`src/rtl/reg_dump_tx.sv`:
```
// reg_dump_tx: streams the CPU register file over UART 8N1 as header 0xA5 plus four bytes per register, MSB first.
// Define REG_DUMP_TRACE_PC_EN to also send PC and Instr, latched at start, between the header and x0.
module reg_dump_tx #(
    parameter int unsigned CLKS_PER_BIT = 434,
    parameter int unsigned NUM_REGS     = 32
) (
    input  logic        CLOCK,
    input  logic        Reset,
    input  logic        start,
    output logic [4:0]  Regin,
    input  logic [31:0] Regout,
    input  logic [31:0] PC,
    input  logic [31:0] Instr,
    output logic        tx,
    output logic        busy,
    output logic        done
);

    localparam int unsigned CNT_W = 16;
    localparam int unsigned BIT_W = 4;
    localparam int unsigned REG_W = 6;
    localparam logic [7:0]       HEADER   = 8'hA5;
    localparam logic [BIT_W-1:0] STOP_BIT = BIT_W'(9);

    typedef enum logic [2:0] {IDLE, SELECT, SAMPLE, LOAD, TX_BIT} state_t;
    typedef enum logic [1:0] {PH_HDR, PH_PC, PH_INSTR, PH_REGS} phase_t;

    state_t            state_q, state_d;
    phase_t            phase_q, phase_d;
    logic [CNT_W-1:0]  clk_q, clk_d;
    logic [BIT_W-1:0]  bit_q, bit_d;
    logic [1:0]        rem_q, rem_d;
    logic [REG_W-1:0]  reg_cnt_q, reg_cnt_d;
    logic [31:0]       shift_q, shift_d;
    logic [7:0]        byte_q, byte_d;
    logic              tx_q, tx_d;
    logic              busy_q, busy_d;
    logic              done_q, done_d;

`ifdef REG_DUMP_TRACE_PC_EN
    logic [31:0]       pc_q, pc_d;
    logic [31:0]       instr_q, instr_d;
`else
    logic              unused_c;
    assign unused_c = ^{PC, Instr};
`endif

    assign Regin = reg_cnt_q[4:0];
    assign tx    = tx_q;
    assign busy  = busy_q;
    assign done  = done_q;

    // State and datapath registers
    always_ff @(posedge CLOCK or posedge Reset) begin
        if (Reset) begin
            state_q   <= IDLE;
            phase_q   <= PH_HDR;
            clk_q     <= '0;
            bit_q     <= '0;
            rem_q     <= '0;
            reg_cnt_q <= '0;
            shift_q   <= '0;
            byte_q    <= '0;
            tx_q      <= 1'b1;
            busy_q    <= 1'b0;
            done_q    <= 1'b0;
`ifdef REG_DUMP_TRACE_PC_EN
            pc_q      <= '0;
            instr_q   <= '0;
`endif
        end else begin
            state_q   <= state_d;
            phase_q   <= phase_d;
            clk_q     <= clk_d;
            bit_q     <= bit_d;
            rem_q     <= rem_d;
            reg_cnt_q <= reg_cnt_d;
            shift_q   <= shift_d;
            byte_q    <= byte_d;
            tx_q      <= tx_d;
            busy_q    <= busy_d;
            done_q    <= done_d;
`ifdef REG_DUMP_TRACE_PC_EN
            pc_q      <= pc_d;
            instr_q   <= instr_d;
`endif
        end
    end

    // Next-state and output logic
    always_comb begin
        state_d   = state_q;
        phase_d   = phase_q;
        clk_d     = clk_q;
        bit_d     = bit_q;
        rem_d     = rem_q;
        reg_cnt_d = reg_cnt_q;
        shift_d   = shift_q;
        byte_d    = byte_q;
        tx_d      = tx_q;
        busy_d    = busy_q;
        done_d    = 1'b0;
`ifdef REG_DUMP_TRACE_PC_EN
        pc_d      = pc_q;
        instr_d   = instr_q;
`endif

        case (state_q)
            IDLE: begin
                tx_d = 1'b1;
                // done_q blocks a start that coincides with the completion pulse
                if (start && !done_q) begin
                    state_d   = SELECT;
                    phase_d   = PH_HDR;
                    reg_cnt_d = '0;
                    busy_d    = 1'b1;
`ifdef REG_DUMP_TRACE_PC_EN
                    pc_d      = PC;
                    instr_d   = Instr;
`endif
                end
            end

            SELECT: begin
                state_d = SAMPLE;
            end

            SAMPLE: begin
                state_d = LOAD;
                rem_d   = 2'd3;
                case (phase_q)
                    PH_HDR: begin
                        shift_d = {HEADER, 24'h0};
                        rem_d   = 2'd0;
                    end
`ifdef REG_DUMP_TRACE_PC_EN
                    PH_PC:    shift_d = pc_q;
                    PH_INSTR: shift_d = instr_q;
`endif
                    default:  shift_d = Regout;
                endcase
            end

            LOAD: begin
                byte_d  = shift_q[31:24];
                shift_d = {shift_q[23:0], 8'h00};
                tx_d    = 1'b0;
                clk_d   = '0;
                bit_d   = '0;
                state_d = TX_BIT;
            end

            TX_BIT: begin
                if (clk_q == CNT_W'(CLKS_PER_BIT - 1)) begin
                    clk_d = '0;
                    if (bit_q == STOP_BIT) begin
                        tx_d  = 1'b1;
                        bit_d = '0;
                        if (rem_q != 2'd0) begin
                            rem_d   = rem_q - 2'd1;
                            state_d = LOAD;
                        end else if (phase_q == PH_REGS &&
                                     reg_cnt_q == REG_W'(NUM_REGS - 1)) begin
                            state_d   = IDLE;
                            phase_d   = PH_HDR;
                            reg_cnt_d = '0;
                            busy_d    = 1'b0;
                            done_d    = 1'b1;
                        end else begin
                            state_d = SELECT;
                            case (phase_q)
`ifdef REG_DUMP_TRACE_PC_EN
                                PH_HDR:   phase_d = PH_PC;
                                PH_PC:    phase_d = PH_INSTR;
`endif
                                PH_REGS:  reg_cnt_d = reg_cnt_q + REG_W'(1);
                                default:  phase_d = PH_REGS;
                            endcase
                        end
                    end else begin
                        // Shifting in ones leaves the stop bit at byte_q[0] after eight data bits
                        bit_d  = bit_q + BIT_W'(1);
                        tx_d   = byte_q[0];
                        byte_d = {1'b1, byte_q[7:1]};
                    end
                end else begin
                    clk_d = clk_q + CNT_W'(1);
                end
            end

            default: begin
                state_d = IDLE;
                tx_d    = 1'b1;
                busy_d  = 1'b0;
            end
        endcase
    end

endmodule

```
`config.mk`:
```
export PLATFORM = asap7
export DESIGN_NAME = reg_dump_tx
export DESIGN_NICKNAME = d
export VERILOG_FILES = /design/src/rtl/reg_dump_tx.sv
export SDC_FILE = /design/constraint.sdc
export NUM_CORES = 1
export LEC_CHECK = 0
export ABC_AREA = 1
export ABC_CLOCK_PERIOD_IN_PS = 360
export BUFFER_PORTS_ARGS = -buffer_cell BUFx2_ASAP7_75t_R
export CAP_MARGIN = 20
export CORE_MARGIN = 1
export CORE_UTILIZATION = 36
export CORNER = BC
export DETAILED_ROUTE_END_ITERATION = 8
export RECOVER_POWER = 25
export SYNTH_ARGS = -nofsm -noshare
export SYNTH_HDL_FRONTEND = slang
export SYNTH_SLANG_ARGS = --single-unit
```
`constraint.sdc`:
```
# times in ps, capacitances in fF
create_clock -name CLOCK -period 360 [get_ports CLOCK]
set_input_delay 18 -clock CLOCK [delete_from_list [all_inputs] [get_ports CLOCK]]
set_output_delay 18 -clock CLOCK [all_outputs]
set_load 1 [all_outputs]
```
==> summary.txt, run 1 <==
GRT
  – First-pass GRT wire length: approximately 2000 um
  – Vias in the first global route: ~4300
  – Gr usage total: 6.461%
  – Global route total overflow: 0
  – Largest net degree at the start of global routing: about 50

Critical path
  – Path depth of the worst reg2reg path: 5
  – Crit start category: flip-flop
  – Worst Path Max Fanout: 25
  – Critical Path AT: 295 ps
  – Worst EP required: between 300 and 400 ps
  – Crit path kind: flip-flop to flip-flop
  – Critical Path End Type: flip-flop

Floorplan
  – Core area: roughly 180 sq um
  – Die width: 15.49 um
  – Die H: ~15 um
  – Die area: 239.9 sq um
  – IO Count: roughly 110
  – Initial Util: a little under two fifths
  – Core Rows: 49

STA
  – Final setup fails: 0
  – Slew headroom: -3.467%
  – Final hold vios: 0
  – Worst-margin pin slew: around 330 ps
  – Fmax: ~3900 MHz
  – Tmin final: about 260 ps
  – Hold_ws: 2.526 ps
  – Fin crit share: 72.01%
  – Clk_skew: ~3.1 ps
  – Setup TNS: 0 ps
  – RSZ-0062 raised after global routing: false
  – Final Max Tran Viols: 51

Synth
  – Post-synth top area share: between 40% and 50%
  – Leading area contributor after synthesis: DFFASRHQNx1
  – Synth cell types: 34
  – Yosys warnings: 1
  – Post-synthesis sequential area ratio: 43.40%
  – Syn Inst Count: approximately 470
  – FF+latch count, synth: 75
  – Mapped Area: approximately 66 sq um
  – Synthesized area per cell: 0.1409 sq um
  – Top cells by area, synth: DFFASRHQNx1, NOR2x1, OAI21x1

Power and ir drop
  – Max VDD drop: between 3 and 4 mV
  – Leakage Power: about 0.036 uW
  – Power Internal: approximately 720 uW
  – Logic pwr share: roughly half
  – PwrDens: 17030 nW/um^2
  – Clk pwr share: about 15%
  – Sequential share of power: 36.7%
  – P_sw: ~600 uW
  – Sw frac: ~46%

Place
  – Port Buffers: 42
  – Cell count after placement: about 660
  – GP Congestion: roughly 0.53
  – Detail Placement HPWL: 852 um

Layout
  – Area Overhead vs Synth: 18.76%
  – N_diodes: 0
  – Layout Utilization: roughly 44%
  – Finished Layout Cells: approximately 700
  – Fraction of layout instances using a drive strength above 1: between 20% and 30%
  – Nets: roughly 720
  – Fillers: between 800 and 900
  – Most frequent cells in the layout: BUFx2, DFFASRHQNx1, TIEHIx1, INVx1, NOR2x1
  – Most common cell after layout, fill and taps aside: BUFx2

Hold path
  – Hold Path Depth: 4
  – Worst hold path class: input pin to flip-flop

Drt
  – Antenna viol nets, final: 0
  – DR vias: 4590
  – M2 Wirelength: ~490 um
  – Routed len/inst: 1.716 um
  – Vias per Instance: 6.366
  – First-pass iteration count of the detailed router: 4
  – First DRT Iteration DRCs: 81
  – Remaining DRCs: 0
  – Final WL: 1237 um
  – DR WL M4: ~90 um
  – Routed length on M3: 614 um

Clocking
  – Clock sink count: 75
  – Reg clk slew, reported paths: approximately 19 ps
  – CTS Buf Count: 9
  – TritonCTS clock tree: built
  – Clock buffer depth: 2
  – Post-CTS Setup Bufs: 0
  – Post-CTS sizing: 0
  – Root Driver: BUFx4
  – Clock Latency Late Sink: between 40 and 50 ps
  – H-Tree Depth: 3

Status
  – Failing checks: capacitance limit, slew limit
  – Status: finished, violations left

Job
  – # Max-Cap Violations: 1
-- worst max-delay path: stages (launching register included) --
cell         delay (ps)
DFFASRHQNx1          66
NOR2x1               24
AND2x2               38
NOR2x1               63
AO221x1              30
OA21x2               17
-- layer usage --
metal	vias up	part of all wire [%]	global-route usage, %
M6	0	0	0
M3	202	50	12.88
M1	1772	-	-
M5	0	3.0	2.126
M2	2584	40	14.66
M7	-	0	0
M4	32	7.3	1.932
-- path summary, 6_finish.rpt --
check	start	endpoint	slack, ps
max	state_q[1]	shift_q[13]	101
min	Regout[23]	shift_q[23]	3
max reg2reg	state_q[1]	shift_q[13]	101
min reg2reg	shift_q[29]	shift_q[29]	39
max in group asynchronous	Reset	clk_q[9]	199
min in group asynchronous	Reset	reg_cnt_q[3]	48
-- cell families after synthesis --
family	after synthesis	share of synthesized area, %
simple gates	162	24.59
compound gates	133	22.77
buf+inv	88	7.701
flops	75	43.40
xor+xnor	6	1.469
other cells	1	0.06677
-- cell type report --
type                            instances  area [sq um]  area share [%]
Clock inverter                          7        0.6415          0.8246
Tap cell                               98         2.858           3.673
Timing Repair Buffer                   92         6.794           8.733
Clock buffer                            9        0.9185           1.181
Tie cell                               75         3.281           4.217
Multi-Input combinational cell        301         31.99           41.12
Sequential cell                        75         28.43           36.54
Inverter                               64         2.887           3.711
-- cell usage after synthesis (all sizes together) --
cell type  count
AND2          14
OR4            3
AOI22          3
OAI22         13
NOR2          50
AO32           4
BUF           24
INV           64
OA21          21
NAND3         12
OR3            1
AOI21          7
TIEHI          1
DFFASRHQN     75
AND3          25
NAND2         49
XNOR2          3
OAI21         33
AO221         13
XOR2           3
NOR3           4
OR2            3
AND4           1
AO21          39
-- repair_timing --
action,CTS,global route
endpoints found under the hold margin,32,4
hold buffers,40,4
endpoints found under the setup margin,0,0
-- per-stage QoR --
| step | worst slack (ps) | instance area, sq um | power, uW |
|---|---|---|---|
| after global placement | 107.6 | 73.05 | 1118 |
| final | 100.8 | 77.80 | 1325 |
| after CTS | 101.9 | 77.52 | 1331 |
| after detailed placement | 106.5 | 73.05 | 1122 |
| after floorplan | 144.7 | 68.74 | 1075 |
| after global routing | 91.81 | 77.80 | 1376 |
-- power by group through the flow --
stage               Clock [uW]  Sequential [uW]  Combinational, uW
global placement             0              493                625
CTS                        206              486                639
floorplan                    0              474                601
finish                     200              486                638
detailed placement           0              494                628
global route               214              493                670
-- registers in the layout, indices dropped and copies added (netlist names) --
signal and cells:
done 1, byte_q 8, clk_q 16, rem_q 2
state_q 3, shift_q 32, busy 1, phase_q 1
tx 1, bit_q 4, reg_cnt_q 6
(Power assumes the default switching activity.)
==> inputs of run 2 (changes only) <==
ABC_CLOCK_PERIOD_IN_PS = 240   (was 360)
clock period = 240 ps   (was 360 ps; I/O delays follow)
==> summary.txt, run 2 (same netlist as run 1, synthesis figures left out) <==
Status
  – Status: completed

Drt
  – First-pass iteration count of the detailed router: 3
  – Antenna viol nets, final: 0
  – DR vias: 4754
  – First DRT Iteration DRCs: roughly 120
  – Vias per Instance: between 6 and 7
  – Routed len/inst: around 1.7 um
  – Remaining DRCs: 0
  – Final WL: around 1300 um

Power and ir drop
  – Power, Total: about 2100 uW
  – Leakage Power: roughly 0.039 uW
  – Max VDD drop: approximately 6.0 mV
  – PwrDens: about 26000 nW/um^2

STA
  – Slew headroom: between 50% and 60%
  – Tmin final: roughly 230 ps
  – RSZ-0062 raised after global routing: false
  – Final setup fails: 0
  – Fmax: 4359 MHz
  – Final hold vios: 0
  – Final Max Tran Viols: 0
  – Worst-margin pin slew: 144.7 ps
  – Clk_skew: ~3.8 ps
  – Setup TNS: 0 ps
  – Fin crit share: between 90 and 100%

GRT
  – First-pass GRT wire length: 2127 um
  – Largest net degree at the start of global routing: 39
  – Gr usage total: 6.712%
  – Vias in the first global route: about 4600
  – Global route total overflow: 0

Floorplan
  – Core Rows: slightly below 50
  – Die area: ~240 sq um
  – Die width: about 15 um
  – Die H: between 15 and 20 um
  – Initial Util: 36.82%
  – IO Count: roughly 110
  – Core area: 177.9 sq um

Layout
  – Most frequent cells in the layout: BUFx2, DFFASRHQNx1, TIEHIx1, INVx1, NOR2x1
  – Fraction of layout instances using a drive strength above 1: between 30% and 40%
  – Multi-input gate area: about 32 sq um
  – Max FFs per register: 32
  – Largest regs: shift_q x32, clk_q x16, byte_q x8
  – Storage cell area: about 28 sq um
  – Top reg by flops: shift_q
  – Most common cell after layout, fill and taps aside: BUFx2
  – Nets: about 750
  – Fillers: ~900
  – N_diodes: 0
  – Area Overhead vs Synth: 23.73%

Clocking
  – Clock buffer depth: 2
  – H-Tree Depth: 3
  – Post-CTS sizing: 0
  – CTS Buf Count: 9
  – TritonCTS clock tree: built
  – Clock sink count: 75
  – Clock Latency Late Sink: ~49 ps
  – Reg clk slew, reported paths: 21 ps
  – Root Driver: BUFx4

Critical path
  – CP endpoint: reg_cnt_q[3]
  – FF-to-FF setup slack: approximately 11 ps
  – Worst Path Max Fanout: 12
  – Crit start category: flip-flop
  – Critical R2R Launch: state_q[1]
  – Reg2reg end: reg_cnt_q[3]
  – Path depth of the worst reg2reg path: 7
  – Crit path from: state_q[1]
  – Crit path kind: flip-flop to flip-flop
  – Critical Path AT: between 200 and 300 ps
  – Critical Path End Type: flip-flop
  – Worst EP required: 274 ps

Hold path
  – Hold Path Depth: 5
  – Worst Min Path Start: Regout[2]
  – Worst hold path class: input pin to flip-flop

Place
  – Port Buffers: 42
  – Detail Placement HPWL: ~870 um
  – GP Congestion: about 0.52

Job
  – # Max-Cap Violations: 0
[run 2: through the flow]
step | worst slack (ps) | utilization (%) | hold slack (ps) | cells | area [sq um]
CTS | 7.932 | 45.53 | 3.956 | 757 | 80.99
finish | 10.60 | 45.56 | 6.205 | 758 | 81.05
detailed placement | -3.448 | 41.69 | 29.94 | 671 | 74.15
floorplan | 30.70 | - | 23.20 | 539 | 68.74
global placement | -3.581 | 41.69 | 29.82 | 671 | 74.15
global route | 2.613 | 45.56 | 3.238 | 758 | 81.05
[run 2: worst min-delay path by stage]
stage,to,slack (ps)
finish,shift_q[2],6
global route,shift_q[1],3
CTS,shift_q[3],4
detailed placement,reg_cnt_q[3],30
global placement,reg_cnt_q[3],30
floorplan,shift_q[0],23
[run 2: what timing repair did]
item                                    4_1_cts  5_1_grt
pin swaps                                     0        0
hold buffers                                 68        0
endpoints found under the setup margin        7        1
setup buffers                                 2        1
hold endpoints to repair                     51        0
[run 2: cell type report]
class,instances,share of cell area [%]
repair buffers,129,12.21
clock inverters,6,0.6836
well taps,98,3.526
multi-input cells,301,39.47
tie cells,75,4.047
clock buffers,10,1.421
inverters,64,3.562
flip-flops and latches,75,35.08
[run 2: critical path, stage by stage, from the launching register on]
cell         delay, ps
DFFASRHQNx1         56
BUFx3               23
AND2x4              20
NAND2x2             28
AOI21x1             30
NOR3x2              30
NAND3x1             12
NAND2x1             10
[run 2: per-layer routing]
metal | wire [um] | vias to the layer above | track usage [%]
M6 | 0 | 0 | 0
M2 | 501 | 2700 | 14.58
M7 | 0 | - | 0
M3 | 651 | 179 | 14.04
M5 | 31 | 0 | 2.007
M4 | 82 | 29 | 2.045
M1 | - | 1846 | -
[run 2: power breakdown]
part	switching [uW]	leakage, uW	internal, uW
Sequential	129	0.00802	586
Combinational	601	0.0292	428
Clock	190	0.00134	135
Total	920	0.0386	1150
==> inputs of run 3 (changes only) <==
REMOVE_ABC_BUFFERS = 1   (was default)
==> summary.txt, run 3 (same netlist as run 1, synthesis figures left out) <==
Floorplan
  – Core Rows: about 50
  – IO Count: 107
  – Die area: 239.9 sq um
  – Die H: ~15 um
  – Core area: between 150 and 200 sq um
  – Die width: between 15 and 20 um
  – Initial Util: 36.82%

GRT
  – GRT busiest layer: M2
  – First-pass GRT wire length: around 2100 um
  – Gr usage total: 6.550%
  – Global route total overflow: 0
  – GR Util M3: about 13%
  – Largest net degree at the start of global routing: 35
  – M4 GRT Util: 1.964%
  – Global routing usage on M2: 15.16%
  – Vias in the first global route: about 4500

Clocking
  – CTS Buf Count: 9
  – Clock Latency Late Sink: around 49 ps
  – Hold buffers post-CTS: 66
  – H-Tree Depth: 3
  – Reg clk slew, reported paths: between 20 and 25 ps
  – Clock sink count: between 70 and 80
  – Post-CTS Setup Bufs: 0
  – TritonCTS clock tree: built
  – Root Driver: BUFx4
  – Clock buffer depth: 2
  – Post-CTS sizing: 0

Critical path
  – Crit-path slowest cell: DFFASRHQNx1
  – CP Buf/Inv Count: 1
  – Max incr delay on CP: a little over 50 ps
  – Crit path kind: flip-flop to flip-flop
  – Critical Path AT: about 260 ps
  – CP top delay family: simple AND/OR/NAND/NOR gates
  – Cells along the critical path: BUFx3 -> AND2x4 -> NAND2x2 -> AOI21x1 -> NOR3x2 -> NAND3x1 -> NAND2x1
  – FF-to-FF setup slack: roughly 17 ps
  – Critical Path End Type: flip-flop
  – Worst EP required: between 200 and 300 ps
  – Worst Path Max Fanout: 10
  – Crit start category: flip-flop

Layout
  – Fraction of layout instances using a drive strength above 1: between 30% and 40%
  – Layout Utilization: approximately 45%
  – Nets: approximately 750
  – Max FFs per register: 32
  – Most frequent cells in the layout: BUFx2, DFFASRHQNx1, TIEHIx1, INVx1, NOR2x1
  – Largest regs: shift_q x32, clk_q x16, byte_q x8
  – Top reg by flops: shift_q
  – Most common cell after layout, fill and taps aside: BUFx2
  – Area Overhead vs Synth: 23.10%
  – Fillers: roughly 920
  – Final Cell Area: about 80 sq um
  – N_diodes: 0

STA
  – Slew headroom: a little over a quarter
  – RSZ-0062 raised after global routing: false
  – Tmin final: between 200 and 250 ps
  – Clk_skew: 3.334 ps
  – Fin worst setup slack: between 15 and 20 ps
  – Worst-margin pin slew: ~230 ps
  – Hold_ws: about 5.7 ps
  – Fin crit share: 92.86%
  – Final hold vios: 0
  – Fmax: between 4000 and 5000 MHz
  – Final setup fails: 0
  – Final Max Tran Viols: 0

Drt
  – Vias per Instance: 6.222
  – Final WL: approximately 1200 um
  – Antenna viol nets, final: 0
  – First-pass iteration count of the detailed router: 2
  – Remaining DRCs: 0
  – First DRT Iteration DRCs: approximately 120
  – Routed len/inst: approximately 1.6 um
  – DR WL M4: just over 80 um
  – Routed length on M3: ~610 um
  – DR vias: between 4000 and 5000
  – M2 Wirelength: roughly 500 um

Power and ir drop
  – Power, Total: 2040 uW
  – Max VDD drop: between 5 and 6 mV
  – Leakage Power: 0.03813 uW
  – PwrDens: between 20000 and 30000 nW/um^2

Status
  – Status: completed

Place
  – Place WS: about 24 ps
  – Port Buffers: between 40 and 50
  – GP Congestion: 0.5324
  – DP Area: 74.30 sq um
  – Detail Placement HPWL: 866.3 um

Hold path
  – Worst hold path class: input pin to flip-flop

Job
  – # Max-Cap Violations: 0
==> run 3: cell types whose count changed in the layout (fill, tap and decap cells not counted) <==
cell    before  now
BUFx3       14   17
BUFx12       1    0
BUFx2      111  109
INVx3        2    1
BUFx6f       4    1
INVx5        3    6
INVx4        2    1
==> run 3: worst reg2reg max path, stage delays in order (launching register included) <==
cell,delay (ps)
DFFASRHQNx1,51
BUFx3,23
AND2x4,21
NAND2x2,24
AOI21x1,34
NOR3x2,31
NAND3x1,14
NAND2x1,10
==> run 3: worst paths after layout <==
check	depth (start not counted)	end	from
worst max-delay path	7	reg_cnt_q[1]	state_q[1]
worst min-delay path	5	shift_q[0]	Regout[0]
worst max register to register	7	reg_cnt_q[1]	state_q[1]
worst min register to register	1	shift_q[26]	shift_q[26]
max in group asynchronous	5	byte_q[7]	Reset
min in group asynchronous	4	shift_q[6]	Reset
==> run 3: metrics by stage <==
step	instances	TNS [ps]
3_3_place_gp	674	0
2_1_floorplan	515	-2150
4_1_cts	756	0
3_5_place_dp	674	0
5_1_grt	756	0
6_report	756	0
==> run 3: per-layer routing <==
layer | share of wire [%] | up-vias
M7 | 0 | -
M6 | 0 | 0
M5 | 2.2 | 0
M4 | 6.6 | 26
M3 | 50 | 181
M2 | 41 | 2655
M1 | - | 1842
==> run 3: power breakdown <==
part / leakage (uW) / internal [uW] / switching, uW
combinational: 0.0289 / 420 / 597
clock: 0.00124 / 113 / 198
sequential: 0.00802 / 586 / 126
total: 0.0381 / 1120 / 921
==> run 3: area by class of cell <==
cell class                 instances  area [sq um]  share of cell area (%)
clock buffer                       9        0.9185                   1.139
clock inverter                     7        0.6998                  0.8678
inverter                          64         2.887                   3.580
multi-input combinational        301         31.99                   39.67
sequential                        75         28.43                   35.26
tap                               98         2.858                   3.544
tie                               75         3.281                   4.068
timing repair buffer             127         9.579                   11.88
